### src/rtl/i2c_target_responder_pkg.sv
// -----------------------------------------------------------------------------
// i2c_target_responder_pkg
// Shared types and constants for the I2C target responder.
//   e_target_states : target engine FSM states
//   I2C_NACK_BYTE   : byte sent when the fabric has no read data ready
// -----------------------------------------------------------------------------
package i2c_target_responder_pkg;

    typedef enum logic unsigned [2:0] {
        T_IDLE,
        T_ADDR,
        T_ADDR_ACK,
        T_WR_DATA,
        T_WR_ACK,
        T_RD_DATA,
        T_RD_ACK
    } e_target_states;

    localparam logic [7:0] I2C_NACK_BYTE = 8'hFF;

endpackage

### src/rtl/i2c_pin_sync.sv
// -----------------------------------------------------------------------------
// i2c_pin_sync
// Synchronises the asynchronous SCL/SDA pins and derives bus events.
// Parameters:
//   SYNC_STAGES : synchroniser depth (>= 2)
// Ports:
//   clk, rst_n         : system clock, synchronous active-low reset
//   scl_i, sda_i       : raw pin levels
//   scl, sda           : synchronised levels
//   scl_rise, scl_fall : 1-cycle pulses on SCL edges
//   start_det          : 1-cycle pulse, SDA fell while SCL high
//   stop_det           : 1-cycle pulse, SDA rose while SCL high
// -----------------------------------------------------------------------------
module i2c_pin_sync #(
    parameter int unsigned SYNC_STAGES = 2
) (
    input  logic clk,
    input  logic rst_n,
    input  logic scl_i,
    input  logic sda_i,
    output logic scl,
    output logic sda,
    output logic scl_rise,
    output logic scl_fall,
    output logic start_det,
    output logic stop_det
);

    logic [SYNC_STAGES-1:0] scl_sync_q;
    logic [SYNC_STAGES-1:0] sda_sync_q;
    logic                   scl_prev_q;
    logic                   sda_prev_q;

    // Reset to the idle-bus level so leaving reset never fakes a START.
    always_ff @(posedge clk) begin
        if (!rst_n) begin
            scl_sync_q <= '1;
            sda_sync_q <= '1;
            scl_prev_q <= 1'b1;
            sda_prev_q <= 1'b1;
        end else begin
            scl_sync_q <= {scl_sync_q[SYNC_STAGES-2:0], scl_i};
            sda_sync_q <= {sda_sync_q[SYNC_STAGES-2:0], sda_i};
            scl_prev_q <= scl;
            sda_prev_q <= sda;
        end
    end

    assign scl      = scl_sync_q[SYNC_STAGES-1];
    assign sda      = sda_sync_q[SYNC_STAGES-1];
    assign scl_rise = scl & ~scl_prev_q;
    assign scl_fall = ~scl & scl_prev_q;

    // SCL must be high on both samples so an SDA change at an SCL edge is data.
    assign start_det = scl & scl_prev_q & sda_prev_q & ~sda;
    assign stop_det  = scl & scl_prev_q & ~sda_prev_q & sda;

endmodule

### src/rtl/i2c_target_responder.sv
// -----------------------------------------------------------------------------
// i2c_target_responder
// I2C target engine: address match/ACK, write bytes to the fabric, read bytes
// from the fabric onto SDA.
// Optional feature macro: I2C_CLK_STRETCH_EN (hold SCL low while tx data is
// not ready instead of sending I2C_NACK_BYTE).
// Parameters:
//   TARGET_ADDR : own 7-bit address
//   SYNC_STAGES : pin synchroniser depth
// Ports:
//   clk, rst_n          : system clock, synchronous active-low reset
//   scl_i, sda_i        : pin levels (async)
//   sda_oe, scl_oe      : 1 = pull the line low
//   rx_data, rx_valid   : received write byte and its update pulse
//   tx_req              : pulse, next read byte is sampled this cycle
//   tx_data, tx_valid   : read byte from the fabric
//   tx_underrun         : pulse, no tx data at tx_req; 8'hFF sent
//   busy                : addressed and active
// -----------------------------------------------------------------------------
module i2c_target_responder
    import i2c_target_responder_pkg::*;
#(
    parameter logic [6:0]  TARGET_ADDR = 7'h50,
    parameter int unsigned SYNC_STAGES = 2
) (
    input  logic       clk,
    input  logic       rst_n,
    input  logic       scl_i,
    input  logic       sda_i,
    output logic       sda_oe,
    output logic       scl_oe,
    output logic [7:0] rx_data,
    output logic       rx_valid,
    output logic       tx_req,
    input  logic [7:0] tx_data,
    input  logic       tx_valid,
    output logic       tx_underrun,
    output logic       busy
);

    logic unused_scl_lvl;
    logic sda, scl_rise, scl_fall, start_det, stop_det;

    i2c_pin_sync #(
        .SYNC_STAGES (SYNC_STAGES)
    ) u_pin_sync (
        .clk       (clk),
        .rst_n     (rst_n),
        .scl_i     (scl_i),
        .sda_i     (sda_i),
        .scl       (unused_scl_lvl),
        .sda       (sda),
        .scl_rise  (scl_rise),
        .scl_fall  (scl_fall),
        .start_det (start_det),
        .stop_det  (stop_det)
    );

    e_target_states state_q, state_d;
    logic [2:0] bit_cnt_q, bit_cnt_d;
    logic [7:0] shift_q, shift_d;
    logic [7:0] rx_data_q, rx_data_d;
    logic       rw_q, rw_d;
    logic       sda_oe_q, sda_oe_d;
    logic       scl_oe_q, scl_oe_d;
    logic       busy_q, busy_d;
    logic       rx_valid_q, rx_valid_d;
    logic       stretch_q, stretch_d;
    logic       load;

    always_ff @(posedge clk) begin
        if (!rst_n) begin
            state_q    <= T_IDLE;
            bit_cnt_q  <= '0;
            shift_q    <= '0;
            rx_data_q  <= '0;
            rw_q       <= 1'b0;
            sda_oe_q   <= 1'b0;
            scl_oe_q   <= 1'b0;
            busy_q     <= 1'b0;
            rx_valid_q <= 1'b0;
            stretch_q  <= 1'b0;
        end else begin
            state_q    <= state_d;
            bit_cnt_q  <= bit_cnt_d;
            shift_q    <= shift_d;
            rx_data_q  <= rx_data_d;
            rw_q       <= rw_d;
            sda_oe_q   <= sda_oe_d;
            scl_oe_q   <= scl_oe_d;
            busy_q     <= busy_d;
            rx_valid_q <= rx_valid_d;
            stretch_q  <= stretch_d;
        end
    end

    always_comb begin
        state_d     = state_q;
        bit_cnt_d   = bit_cnt_q;
        shift_d     = shift_q;
        rx_data_d   = rx_data_q;
        rw_d        = rw_q;
        sda_oe_d    = sda_oe_q;
        scl_oe_d    = stretch_q;   // keeps SCL held through the tx_valid cycle
        busy_d      = busy_q;
        rx_valid_d  = 1'b0;
        stretch_d   = stretch_q;
        tx_req      = 1'b0;
        tx_underrun = 1'b0;
        load        = 1'b0;

        if (stop_det) begin
            state_d   = T_IDLE;
            bit_cnt_d = '0;
            sda_oe_d  = 1'b0;
            scl_oe_d  = 1'b0;
            busy_d    = 1'b0;
            stretch_d = 1'b0;
        end else if (start_det) begin
            // busy is left alone: a repeated START to ourselves keeps the bus
            // owned; the address phase re-evaluates it.
            state_d   = T_ADDR;
            bit_cnt_d = '0;
            sda_oe_d  = 1'b0;
            scl_oe_d  = 1'b0;
            stretch_d = 1'b0;
        end else if (stretch_q) begin
            if (tx_valid) begin
                shift_d   = tx_data;
                sda_oe_d  = ~tx_data[7];
                stretch_d = 1'b0;
            end
        end else begin
            case (state_q)
                T_ADDR: begin
                    if (scl_rise) begin
                        shift_d = {shift_q[6:0], sda};
                        if (bit_cnt_q == 3'd7) begin
                            bit_cnt_d = '0;
                            rw_d      = sda;
                            if (shift_d[7:1] == TARGET_ADDR) begin
                                state_d = T_ADDR_ACK;
                                busy_d  = 1'b1;
                            end else begin
                                state_d = T_IDLE;
                                busy_d  = 1'b0;
                            end
                        end else begin
                            bit_cnt_d = bit_cnt_q + 3'd1;
                        end
                    end
                end
                // sda_oe doubles as the "ACK already driven" marker.
                T_ADDR_ACK: begin
                    if (scl_fall) begin
                        if (!sda_oe_q) begin
                            sda_oe_d = 1'b1;
                        end else if (rw_q) begin
                            load = 1'b1;
                        end else begin
                            sda_oe_d = 1'b0;
                            state_d  = T_WR_DATA;
                        end
                    end
                end
                T_WR_DATA: begin
                    if (scl_rise) begin
                        shift_d = {shift_q[6:0], sda};
                        if (bit_cnt_q == 3'd7) begin
                            bit_cnt_d  = '0;
                            rx_data_d  = shift_d;
                            rx_valid_d = 1'b1;
                            state_d    = T_WR_ACK;
                        end else begin
                            bit_cnt_d = bit_cnt_q + 3'd1;
                        end
                    end
                end
                T_WR_ACK: begin
                    if (scl_fall) begin
                        if (!sda_oe_q) begin
                            sda_oe_d = 1'b1;
                        end else begin
                            sda_oe_d = 1'b0;
                            state_d  = T_WR_DATA;
                        end
                    end
                end
                T_RD_DATA: begin
                    if (scl_fall) begin
                        if (bit_cnt_q == 3'd7) begin
                            bit_cnt_d = '0;
                            sda_oe_d  = 1'b0;
                            state_d   = T_RD_ACK;
                        end else begin
                            shift_d   = {shift_q[6:0], 1'b0};
                            sda_oe_d  = ~shift_d[7];
                            bit_cnt_d = bit_cnt_q + 3'd1;
                        end
                    end
                end
                T_RD_ACK: begin
                    // Any fall here follows an ACKed 9th rise; NACK leaves at the rise.
                    if (scl_rise && sda) begin
                        state_d = T_IDLE;
                    end else if (scl_fall) begin
                        load = 1'b1;
                    end
                end
                default: ;
            endcase

            if (load) begin
                state_d   = T_RD_DATA;
                bit_cnt_d = '0;
                tx_req    = 1'b1;
`ifdef I2C_CLK_STRETCH_EN
                if (tx_valid) begin
                    shift_d  = tx_data;
                    sda_oe_d = ~tx_data[7];
                end else begin
                    sda_oe_d  = 1'b0;
                    scl_oe_d  = 1'b1;
                    stretch_d = 1'b1;
                end
`else
                if (tx_valid) begin
                    shift_d  = tx_data;
                    sda_oe_d = ~tx_data[7];
                end else begin
                    shift_d     = I2C_NACK_BYTE;
                    sda_oe_d    = 1'b0;
                    tx_underrun = 1'b1;
                end
`endif
            end
        end
    end

    assign sda_oe   = sda_oe_q;
    assign scl_oe   = scl_oe_q;   // never set unless I2C_CLK_STRETCH_EN is defined
    assign rx_data  = rx_data_q;
    assign rx_valid = rx_valid_q;
    assign busy     = busy_q;

endmodule
### config.mk
export PLATFORM = ihp-sg13g2
export DESIGN_NAME = i2c_target_responder
export DESIGN_NICKNAME = d
export VERILOG_FILES = /design/src/rtl/i2c_target_responder_pkg.sv /design/src/rtl/i2c_pin_sync.sv /design/src/rtl/i2c_target_responder.sv
export SDC_FILE = /design/constraint.sdc
export NUM_CORES = 1
export LEC_CHECK = 0
export ABC_AREA = 1
export BUFFER_PORTS_ARGS = -buffer_cell sg13g2_buf_1
export CORE_UTILIZATION = 40
export CTS_CLUSTER_DIAMETER = 200
export CTS_CLUSTER_SIZE = 7
export DETAILED_ROUTE_END_ITERATION = 8
export RECOVER_POWER = 100
export SYNTH_ARGS = -nofsm -noshare
export SYNTH_HDL_FRONTEND = slang
export SYNTH_SLANG_ARGS = --single-unit
### constraint.sdc
create_clock -name clk -period 3.2 [get_ports clk]
set_clock_uncertainty 0.15 [all_clocks]
set_input_delay 0.64 -clock clk [delete_from_list [all_inputs] [get_ports clk]]
set_output_delay 0.64 -clock clk [all_outputs]
set_load 0.02 [all_outputs]
* Word level (Yosys, flattened, before mapping) *
Cells that the tools add are included.

word-level totals
  register bits after elaboration = 33
  input port bits = 13
  output and inout bits = 14
  logic and storage cells = 155

cells by class
  add/subtract/negate cells = 1
  equal/unequal tests = 40
  mux-type cells = 61
  bitwise operators = 19
  reduce and logical (&&, ||, !) cells = 19

operator list
  operator              count
  $ne A4 B4 Y1 const B  16
  $mux W3               17
  $mux W7               7
  $ne A3 B3 Y1 const B  12
  $mux W1               31
  $reduce_and A14 Y1    2
  $pmux W3 S6           1
  $pmux W7 S2           1
  $eq A3 B3 Y1 const B  4
  $not A1 Y1            12
  $reduce_and A6 Y1     2
  $reduce_and A5 Y1     2
  $reduce_bool A8 Y1    1
  $and A1 B1 Y1         7
  $eq A7 B7 Y1 const B  1
  $reduce_and A7 Y1     1
  $reduce_bool A7 Y1    1
  $eq A3 B2 Y1 const B  2
  $pmux W3 S2           1
  $reduce_or A6 Y1      1
  $reduce_bool A5 Y1    1
  $ne A2 B2 Y1 const B  2
  $ne A4 B1 Y1 const B  1
  $reduce_and A4 Y1     1
  other kinds (12)      13

* Depth between registers and ports, before layout *
Gate-level depths: netlist of the first run.

  depth in word-level cells = 12
  mapped depth = 11
  mapped depth without buffers = 11

* By module *
Synthesis of the first run repeated with hierarchy kept, for this count alone.

unflattened totals
  cells, all modules = 259
  area total of the unflattened synthesis = 3483.6 um^2

by module, submodules not included
  module                instances  cells an instance  area each (um^2)  seq. area each (um^2)
  i2c_target_responder  1          236                3044.5            1322.7
  i2c_pin_sync          1          23                 439.1             293.9

* Worst setup path after synthesis of the first run *
Ideal clock, no wire load.

  path kind = input-to-output
  start = in tx_valid
  end = out tx_underrun
  data arrival time = 888 ps
  slack = 1522 ps
  stages = 3
  path buffers = 0
  cells stage by stage = nor2_1 nand2_1 inv_1

on the way
  cells in the longest elaborated chain, start to end = 5

ends and longest elaborated chain
  element             line                         text
  start: declaration  i2c_target_responder.sv:36   input logic tx_valid,
  $mux W1             i2c_target_responder.sv:227  if (tx_valid) begin
  $mux W1             i2c_target_responder.sv:213  if (load) begin
  $mux W1             i2c_target_responder.sv:127  end else if (stretch_q) begin
  $mux W1             i2c_target_responder.sv:119  end else if (start_det) begin
  $mux W1             i2c_target_responder.sv:112  if (stop_det) begin
  end: declaration    i2c_target_responder.sv:37   output logic tx_underrun,

Every way passes these cells.

* Final worst setup path of the first run *
  start = reg u_pin_sync.scl_sync_q[1]
  end = out tx_req

on the way
  cells in the longest elaborated chain, start to end = 12
  elaborated cells between the ends (all ways) = 20
  classes of those cells = mux: 11; bitwise: 8; reduce/logical: 1

ends and longest elaborated chain
  element                   line                         text
  start: declaration        i2c_pin_sync.sv:29           logic [SYNC_STAGES-1:0] scl_sync_q;
  start signal: assignment  i2c_pin_sync.sv:42           scl_sync_q <= {scl_sync_q[SYNC_STAGES-2:0], scl_i};
  $not A1 Y1                i2c_pin_sync.sv:52           assign scl_fall = ~scl & scl_prev_q;
  $and A1 B1 Y1             i2c_pin_sync.sv:52
  $mux W1                   i2c_target_responder.sv:206  end else if (scl_fall) begin
  $mux W1                   i2c_target_responder.sv:204  if (scl_rise && sda) begin
  $pmux W1 S2               i2c_target_responder.sv:134  case (state_q)
  $mux W1                   i2c_target_responder.sv:127
  $mux W1                   i2c_target_responder.sv:119
  $mux W1                   i2c_target_responder.sv:112
  $mux W1                   i2c_target_responder.sv:213
  $mux W1                   i2c_target_responder.sv:127
  $mux W1                   i2c_target_responder.sv:119
  $mux W1 *                 i2c_target_responder.sv:112
  end: declaration          i2c_target_responder.sv:34   output logic tx_req,

Mark *: on every way between the ends. The rest lies on a longest branch, timed or not. The select of a mux whose other input is x is not followed.

==> summary.md, run 1 <==
| Metric | Value |
|---|---|
| Outcome | complete, no violations |
| Worst-case clock buffer depth | 2 |
| Clock sink count | 33 |
| I/O pins | 27 |
| VDD IR max | 1.75 mV |
| Crit path largest cell delay | 0.19 ns |
| Proportion of layout cells with a drive suffix above 1 | 0.100 |
| Max-fanout violation count | 0 |
| Final slew viol count | 0 |
| Largest net degree at the start of global routing | 9 |
| Starting density of the core | 0.420 |
| Post-CTS Setup Bufs | 0 |
| Non-Filler Instances | 329 |
| Vias | 1624 |
| Vias per inst | 4.94 |
| Synth Area per Inst | 14.1 um^2 |
| First-pass GRT wire length | 10.0 mm |
| CTS tree | done |
| Worst slew margin | 0.850 |
| Synth warn | 1 |
| Insertion delay to the later sink of the worst-skew pair | 0.23 ns |
| Synth area leader | dfrbpq_1 |
| Synth cell types | 26 |
| CP Max Fanout | 8 |
| Synthesized area | 3600 um^2 |
| Resize count post-CTS | 0 |
| N_diodes | 0 |
| P&R area growth vs syn | 12.0% |
| Worst path most repeated cell | buf_1 |
| CP endpoint kind | output pin |
| Slowest CP cell | dfrbpq_1 |
| Placed cells | 313 |
| F_max | 525 MHz |
| Crit path DAT | 1.11 ns |
| Rows | 24 |
| Post-layout min period | 1.90 ns |
| CP required | 2.41 ns |
| Total GRT Usage | 0.0531 |
| Final worst path period share | 0.595 |
| Total gr overflow | 0 |
| TNS Setup | 0 ns |
| RSZ-0062 raised after global routing | no |
| Crit path buf inv count | 3 |
| Reg2reg setup slack | 1.38 ns |
| WS Path Type | reg2out |
| Synth top area share | 0.449 |
| Die span in x | 130 um |
| Post-Route Utilization | 0.470 |
| Antenna-violating nets left | 0 |
| Worst Hold Class | reg2reg |
| Wire per inst | 17.8 um |
| Final Hold Viols | 0 |
| Pwr/cell area | 216 nW/um^2 |
| Register area share after synthesis | 0.449 |
| Root buffer cell | buf_4 |
| DRC violations left | 0 |
| DP Wirelength | 4.67 mm |
| Synth top area cells | dfrbpq_1, a21oi_1, nand2_1, nor2_1, inv_1 |
| Htree depth | 3 |
| Initial drt markers | 71 |
| Total wire length | 5.86 mm |
| Core footprint | 8580 um^2 |
| Die area | 16900 um^2 |
| Final Net Count | 337 |
| Worst slew pin tran | 0.376 ns |
| PortBufs | 26 |
| Initial antenna violation count | 0 |
| CP top delay family | buffers and inverters |
| Vias in the first global route | 1756 |
| #FFs+latches synth | 33 |
| Final Setup Violations | 0 |
| CTS Buf Count | 9 |
| Hold-fix buffers, CTS | 0 |
| GPL Wtd Cong | 0.483 |
| Cell Chain, Critical Path | inv_1, nand2_1, a21oi_1, nand2_2, buf_1, nor2_1, buf_1 |
| Total Power | 0.872 mW |
| Die H | 130 um |
| MaxCap Viol Count | 0 |
| Setup crit start kind | flip-flop |
| Leak | 290 nW |
| Tap cells | 0 |
| Worst-path clk slew | 0.04 ns |
| Cells after Synth | 255 |
| First-pass DRT Iterations | 4 |
==> final cells by class <==
| cell class | instances | area [um^2] |
|---|---|---|
| multi-input combinational | 178 | 1550 |
| clock buffer | 9 | 131 |
| timing repair buffer | 34 | 247 |
| tie | 33 | 240 |
| clock inverter | 7 | 38.1 |
| sequential | 33 | 1620 |
| inverter | 35 | 209 |
| fill | 565 | 4540 |
==> final timing paths <==
check,end,cells past startpoint,from
setup / recovery,tx_req,7,u_pin_sync.scl_sync_q[1]
hold reg to reg,u_pin_sync.sda_sync_q[1],1,u_pin_sync.sda_sync_q[0]
hold / removal,u_pin_sync.sda_sync_q[1],1,u_pin_sync.sda_sync_q[0]
setup reg to reg,shift_q[6],10,state_q[2]
==> worst reg2reg max path: stages (launching register included) <==
cell and delay [ns]:
dfrbpq_1 0.23, buf_1 0.17, nand3_1 0.13, nor2_1 0.05, nor2_1 0.12, nor2b_1 0.09, nor3_1 0.33, buf_1 0.27
nand2_1 0.09, nand2_1 0.06, nor2_2 0.03
==> metrics by stage <==
step / worst slack (ns) / instance area, um^2 / hold WS, ns
3_3_place_gp: 1.36 / 3910 / 0.104
3_5_place_dp: 1.33 / 3910 / 0.110
4_1_cts: 1.33 / 4080 / 0.121
6_report: 1.30 / 4040 / 0.119
5_1_grt: 1.10 / 4040 / 0.138
2_1_floorplan: 1.52 / 3830 / 0.103
==> layout by cell type, fill, tap and decap left out <==
cell      Yosys  layout
nor2b_1      10      11
a21oi_2       2       1
and3_1        1       1
o21ai_1      13      13
buf_1         1      34
nand2b_1     12      12
nand3_1      12      12
inv_4         2       1
inv_8         1       1
inv_1        32      40
nand2_2      13       9
dfrbpq_1     33      33
a21oi_1      27      28
nand4_1       2       2
a22oi_1       1       1
buf_4         3       9
nor3_1       11      13
tiehi         1      33
nor2_2       13      12
and2_1        1       1
nand2_1      31      35
nor2_1       26      27
==> report_power, final <==
part           internal (mW)  switching, mW  total [mW]
Combinational         0.0306         0.0501      0.0807
Sequential             0.568        0.00892       0.577
Clock                  0.109          0.105       0.215
==> metal layers <==
metal / vias to the layer above / wire (um) / track usage
Metal1: 946 / - / -
Metal4: 0 / 64 / 0
Metal2: 667 / 3070 / 0.129
Metal3: 11 / 2730 / 0.0883
Metal5: - / 0 / 0
==> logic make-up (layout without fill, tap and decap cells) <==
family                 after synthesis  count (layout)  share of synthesized area
and+or+nand+nor                    135             135                      0.331
AOI/OAI and AO/OA                   43              43                      0.112
DFF                                 33              33                      0.449
other                                1              33                    0.00202
buffers and inverters               43              85                      0.106
==> Yosys cell counts (all sizes together) <==
library cell and number:
nand2 44, nor2 39, inv 35, dfrbpq 33, a21oi 29, nor3 13, o21ai 13, nand2b 12
nand3 12, nor2b 11, buf 8, nand4 2, a22oi 1, and2 1, and3 1, tiehi 1
==> registers in the layout (all words and copies together) (netlist names) <==
signal	count
rx_data	8
shift_q	7
bit_cnt_q	3
state_q	3
u_pin_sync.scl_sync_q	2
u_pin_sync.sda_sync_q	2
busy	1
rw_q	1
rx_valid	1
scl_oe	1
sda_oe	1
stretch_q	1
u_pin_sync.scl_prev_q	1
u_pin_sync.sda_prev_q	1
Power figures use the tool's default switching activity.
==> inputs of run 2 (changes only) <==
==> constraint.sdc (replaced) <==
create_clock -name clk -period 1.8 [get_ports clk]
set_clock_uncertainty 0.15 [all_clocks]
set_input_delay 0.36 -clock clk [delete_from_list [all_inputs] [get_ports clk]]
set_output_delay 0.36 -clock clk [all_outputs]
set_load 0.02 [all_outputs]
==> summary.md, run 2 (synthesized netlist as in run 1, its figures left out) <==
| Metric | Value |
|---|---|
| CP required | 1.29 ns (-1.12 ns) |
| Vias | 1645 (+1.3%) |
| Worst Hold Class | reg2reg |
| GPL Wtd Cong | 0.494 (+2.3%) |
| CTS Buf Count | 9 (unchanged) |
| TNS Setup | 0 ns (unchanged) |
| Final Net Count | 339 (+0.59%) |
| Final slew viol count | 0 (unchanged) |
| Starting density of the core | 0.420 (unchanged) |
| Proportion of layout cells with a drive suffix above 1 | 0.112 (+0.0115) |
| Routed Metal2 length | 3.25 mm (+6.0%) |
| Wire per inst | 18.5 um (+3.8%) |
| Total GRT Usage | 0.0542 (+0.00112) |
| Resize count post-CTS | 0 (unchanged) |
| Vias in the first global route | 1702 (-3.1%) |
| Max-fanout violation count | 0 (unchanged) |
| Most common cell after layout, fill and taps aside | inv_1 |
| Leak | 288 nW (-0.74%) |
| Worst slew pin tran | 0.205 ns (-0.171 ns) |
| DRC violations left | 0 (unchanged) |
| Tap cells | 0 (unchanged) |
| Die H | 130 um (unchanged) |
| WS Path Type | reg2out |
| Reg2reg setup slack | 0.24 ns (-1.14 ns) |
| Total Power | 1.56 mW (+79%) |
| PortBufs | 26 (unchanged) |
| DR WL Metal4 | 174 um (+170%) |
| P&R area growth vs syn | 13.0% |
| Crit path largest cell delay | 0.19 ns (about the same) |
| Largest net degree at the start of global routing | 9 (unchanged) |
| Initial drt markers | 163 (+130%) |
| Htree depth | 3 (unchanged) |
| First-pass GRT wire length | 10.2 mm (+1.4%) |
| Final Hold Viols | 0 (unchanged) |
| Worst setup path end | tx_underrun |
| Post-layout min period | 1.60 ns |
| RR Startpoint | u_pin_sync.scl_sync_q[1] |
| Pwr/cell area | 383 nW/um^2 (+77%) |
| CP endpoint kind | output pin |
| Total gr overflow | 0 (unchanged) |
| R2R depth | 11 (+1) |
| Initial antenna violation count | 0 (unchanged) |
| Largest register FFs | 8 (unchanged) |
| MaxCap Viol Count | 0 (unchanged) |
| Die span in x | 130 um (unchanged) |
| Cell Chain, Critical Path | inv_1, nand2_2, a21oi_2, nand2_2, inv_1, nand2_1, inv_1, buf_1 |
| I/O pins | 27 (unchanged) |
| Setup crit start kind | flip-flop |
| Root buffer cell | buf_4 |
| Slowest CP cell | dfrbpq_1 |
| Antenna-violating nets left | 0 (unchanged) |
| Worst R2R End | shift_q[2] |
| Commonest non-fill, non-tap cells in the layout | inv_1, buf_1, nand2_1, dfrbpq_1, tiehi |
| Rows | 24 (unchanged) |
| Critical Path Source | u_pin_sync.scl_sync_q[1] |
| RSZ-0062 raised after global routing | no |
| Worst slew margin | 0.918 (+0.0683) |
| Final worst path period share | 0.889 |
| # fillers | 559 (-1.1%) |
| Routed Metal3 length | 2.70 mm (-1.2%) |
| Worst-case clock buffer depth | 2 (unchanged) |
| Outcome | complete, no violations |
| CP Max Fanout | 5 (-3) |
| First-pass DRT Iterations | 4 (unchanged) |
| Core footprint | 8580 um^2 (unchanged) |
| F_max | 625 MHz |
| Worst-path clk slew | 0.04 ns (about the same) |
| Vias per inst | 4.97 (+0.68%) |
| Final Setup Violations | 0 (unchanged) |
| Insertion delay to the later sink of the worst-skew pair | 0.23 ns (about the same) |
| Worst path most repeated cell | inv_1 |
| Post-CTS Setup Bufs | 0 (unchanged) |
| Pre-CTS setup slack | 0.352 ns (-0.980 ns) |
| Crit path DAT | 1.09 ns (-0.02 ns) |
| DP Wirelength | 4.79 mm (+2.6%) |
| Setup ws final | 0.199 ns (-1.10 ns) |
| CTS tree | done |
| N_diodes | 0 (unchanged) |
| Die area | 16900 um^2 (unchanged) |
| VDD IR max | 3.11 mV (+78%) |
| Total wire length | 6.12 mm (+4.4%) |
| Clock sink count | 33 (unchanged) |
| Hold-fix buffers, CTS | 0 (unchanged) |
-- run 2: cell count changes in the layout (fill, tap and decap cells not counted), sizes merged --
cell | before | now
buf | 43 | 45
-- run 2: power by group --
part,switching (mW),internal [mW],total (mW)
Clock,0.192,0.195,0.387
Combinational,0.0921,0.0551,0.147
Sequential,0.0161,1.01,1.02
-- run 2: worst min path at each step --
stage,start,end,slack [ns],cells after the start
3_3_place_gp,u_pin_sync.scl_sync_q[0],u_pin_sync.scl_sync_q[1],0.10,1
3_5_place_dp,u_pin_sync.scl_sync_q[0],u_pin_sync.scl_sync_q[1],0.11,1
6_report,u_pin_sync.scl_sync_q[0],u_pin_sync.scl_sync_q[1],0.12,1
2_1_floorplan,u_pin_sync.scl_sync_q[0],u_pin_sync.scl_sync_q[1],0.10,1
4_1_cts,u_pin_sync.scl_sync_q[0],u_pin_sync.scl_sync_q[1],0.12,1
5_1_grt,sda_i,u_pin_sync.sda_sync_q[0],0.13,2
-- run 2: cell type report --
cell class,count,area (um^2),share of cell area
clock buffers,9,131,0.0321
repair buffers,36,263,0.0646
tie cells,33,240,0.0588
multi-input cells,178,1570,0.387
flip-flops and latches,33,1620,0.397
inverters,35,209,0.0512
clock inverters,7,38.1,0.00936
-- run 2: metrics by stage --
| stage | util | hold slack, ns | cells | area (um^2) |
|---|---|---|---|---|
| after floorplan | - | 0.103 | 287 | 3830 |
| after global placement | 0.458 | 0.105 | 315 | 3930 |
| after detailed placement | 0.458 | 0.113 | 315 | 3930 |
| after CTS | 0.478 | 0.124 | 331 | 4100 |
| after global routing | 0.475 | 0.128 | 331 | 4070 |
| final | 0.475 | 0.122 | 331 | 4070 |
-- run 2: metal layers --
layer | share of wire | vias to the layer above | global-route usage
Metal2 | 0.53 | 667 | 0.141
Metal3 | 0.44 | 35 | 0.0831
Metal5 | 0 | - | 0
Metal1 | - | 943 | -
Metal4 | 0.028 | 0 | 0
-- run 2: worst max-delay path: cells and delay by family, from the launching register on --
kind                   cells  cell delay (ns)
buffers and inverters      4             0.33
AND/OR/NAND/NOR            3             0.26
flip-flops                 1             0.19
AO/OA/AOI/OAI              1             0.07
==> inputs of run 3 (changes only) <==
--- a/config.mk
+++ b/config.mk
@@ -11,6 +11,7 @@
 export CTS_CLUSTER_DIAMETER = 200
 export CTS_CLUSTER_SIZE = 7
 export DETAILED_ROUTE_END_ITERATION = 8
+export HOLD_SLACK_MARGIN = 0.1
 export RECOVER_POWER = 100
 export SYNTH_ARGS = -nofsm -noshare
 export SYNTH_HDL_FRONTEND = slang
==> constraint.sdc (replaced) <==
create_clock -name clk -period 1.9 [get_ports clk]
set_clock_uncertainty 0.15 [all_clocks]
set_input_delay 0.38 -clock clk [delete_from_list [all_inputs] [get_ports clk]]
set_output_delay 0.38 -clock clk [all_outputs]
set_load 0.02 [all_outputs]
==> summary.md, run 3 (synthesized netlist as in run 1, its figures left out) <==
| Metric | Value |
|---|---|
| Rows | 24 (unchanged) |
| Worst slew pin tran | 0.392 ns (+0.187 ns) |
| TNS Setup | 0 ns (unchanged) |
| Worst Hold Class | reg2reg |
| PortBufs | 26 (unchanged) |
| CP Max Fanout | 8 (+3) |
| Leak | 288 nW (about the same) |
| Final Setup Violations | 0 (unchanged) |
| CP endpoint kind | flip-flop |
| P&R area growth vs syn | 13.2% |
| Total wire length | 5.93 mm (-3.2%) |
| Clock sink count | 33 (unchanged) |
| Die span in x | 130 um (unchanged) |
| Final worst path period share | 0.866 |
| F_max | 608 MHz |
| DP Wirelength | 4.76 mm (-0.64%) |
| # fillers | 558 (-0.18%) |
| Crit path DAT | 1.60 ns (+0.51 ns) |
| R2R depth | 11 (unchanged) |
| Die H | 130 um (unchanged) |
| Worst-path clk slew | 0.04 ns (about the same) |
| Antenna-violating nets left | 0 (unchanged) |
| Pwr/cell area | 359 nW/um^2 (-6.2%) |
| Total gr overflow | 0 (unchanged) |
| Pre-CTS setup slack | 0.450 ns (+0.0990 ns) |
| Vias in the first global route | 1699 (-0.18%) |
| DRC violations left | 0 (unchanged) |
| Reg power frac | 0.663 (+0.006) |
| CTS tree | done |
| Proportion of layout cells with a drive suffix above 1 | 0.114 (+0.00268) |
| Largest register FFs | 8 (unchanged) |
| Wire per inst | 17.9 um (-3.4%) |
| Vias | 1690 (+2.7%) |
| Post-Layout Inst Area | 4080 um^2 (+0.18%) |
| WS Path Type | reg2reg |
| Worst slew margin | 0.844 (-0.0744) |
| Internal power | 1.19 mW (-5.2%) |
| Most common cell after layout, fill and taps aside | inv_1 |
| Root buffer cell | buf_4 |
| Core footprint | 8580 um^2 (unchanged) |
| VDD IR max | 2.46 mV (-21%) |
| MaxCap Viol Count | 0 (unchanged) |
| Max-fanout violation count | 0 (unchanged) |
| Clock power frac | 0.243 (-0.005) |
| CP required | 1.86 ns (+0.57 ns) |
| Largest net degree at the start of global routing | 9 (unchanged) |
| N_diodes | 0 (unchanged) |
| Htree depth | 3 (unchanged) |
| Outcome | complete, no violations |
| Switch Pwr | 0.272 mW (-9.6%) |
| Hold-fix buffers, CTS | 0 (unchanged) |
| Resize count post-CTS | 0 (unchanged) |
| Initial drt markers | 95 (-42%) |
| Cell Area, Placed | 3940 um^2 (+0.18%) |
| Initial antenna violation count | 0 (unchanged) |
| Worst setup path end | shift_q[6] |
| Commonest non-fill, non-tap cells in the layout | inv_1, buf_1, nand2_1, dfrbpq_1, tiehi |
| Insertion delay to the later sink of the worst-skew pair | 0.22 ns (about the same) |
| Worst-case clock buffer depth | 2 (unchanged) |
| Power share of the combinational group | 0.094 (about the same) |
| RSZ-0062 raised after global routing | no |
| First-pass GRT wire length | 9.91 mm (-2.7%) |
| RR Startpoint | u_pin_sync.scl_sync_q[1] |
| Tap cells | 0 (unchanged) |
| Net Sw Frac | 0.186 (-0.00714) |
| Die area | 16900 um^2 (unchanged) |
| First-pass DRT Iterations | 4 (unchanged) |
| Vias per inst | 5.09 (+2.4%) |
| Final slew viol count | 0 (unchanged) |
| Post-CTS Setup Bufs | 0 (unchanged) |
| Post-Route Utilization | 0.475 (+0.000846) |
| Worst R2R End | shift_q[6] |
| Setup ws final | 0.255 ns (+0.0553 ns) |
| Post-layout min period | 1.65 ns |
| Final Net Count | 340 (+0.29%) |
| Final Hold Viols | 0 (unchanged) |
| CTS Buf Count | 9 (unchanged) |
| Reg2reg setup slack | 0.25 ns (about the same) |
| GPL Wtd Cong | 0.495 (+0.26%) |
| Total GRT Usage | 0.0523 (-0.00183) |
| Starting density of the core | 0.420 (unchanged) |
| Critical Path Source | u_pin_sync.scl_sync_q[1] |
| I/O pins | 27 (unchanged) |
| Setup crit start kind | flip-flop |
run 3: final cells by class:
type	instances	area, um^2	area share
sequential	33	1620	0.396
clock inverter	7	38.1	0.00934
timing repair buffer	37	270	0.0663
clock buffer	9	131	0.0320
multi-input combinational	178	1570	0.386
tie	33	240	0.0587
inverter	35	209	0.0512
run 3: worst min-delay path by stage:
| stage | from | to | slack [ns] | cells after the start |
|---|---|---|---|---|
| 6_report | u_pin_sync.scl_sync_q[0] | u_pin_sync.scl_sync_q[1] | 0.12 | 1 |
| 3_3_place_gp | u_pin_sync.scl_sync_q[0] | u_pin_sync.scl_sync_q[1] | 0.11 | 1 |
| 5_1_grt | u_pin_sync.scl_sync_q[0] | u_pin_sync.scl_sync_q[1] | 0.13 | 1 |
| 4_1_cts | u_pin_sync.scl_sync_q[0] | u_pin_sync.scl_sync_q[1] | 0.12 | 1 |
| 2_1_floorplan | u_pin_sync.scl_sync_q[0] | u_pin_sync.scl_sync_q[1] | 0.10 | 1 |
| 3_5_place_dp | u_pin_sync.scl_sync_q[0] | u_pin_sync.scl_sync_q[1] | 0.11 | 1 |
run 3: critical path, cell delays in order, from the launching register on:
cell      delay (ns)
dfrbpq_1        0.19
inv_1           0.08
nand2_2         0.10
a21oi_2         0.08
nand2_2         0.10
nand2_1         0.07
nor2_1          0.05
nor3_1          0.32
buf_2           0.24
nand2_1         0.07
nand2_1         0.05
nor2_2          0.03
run 3: through the flow:
step	std cells	hold WS (ns)	total power, mW
floorplan	287	0.103	1.09
global placement	316	0.107	1.12
detailed placement	316	0.108	1.12
CTS	332	0.119	1.48
global route	332	0.131	1.53
finish	332	0.117	1.46
run 3: routing by layer:
metal   up-vias  track usage  wire, um
Metal4        0            0       104
Metal3       28       0.0852      2740
Metal1      951            -         -
Metal5        -            0         0
Metal2      711        0.130      3090
run 3: power by group through the flow:
stage / Clock [mW] / Sequential [mW] / Combinational (mW)
6_report: 0.356 / 0.972 / 0.138
5_1_grt: 0.402 / 0.973 / 0.159
4_1_cts: 0.370 / 0.972 / 0.140
3_5_place_dp: 0 / 0.983 / 0.139
3_3_place_gp: 0 / 0.983 / 0.139
2_1_floorplan: 0 / 0.980 / 0.113
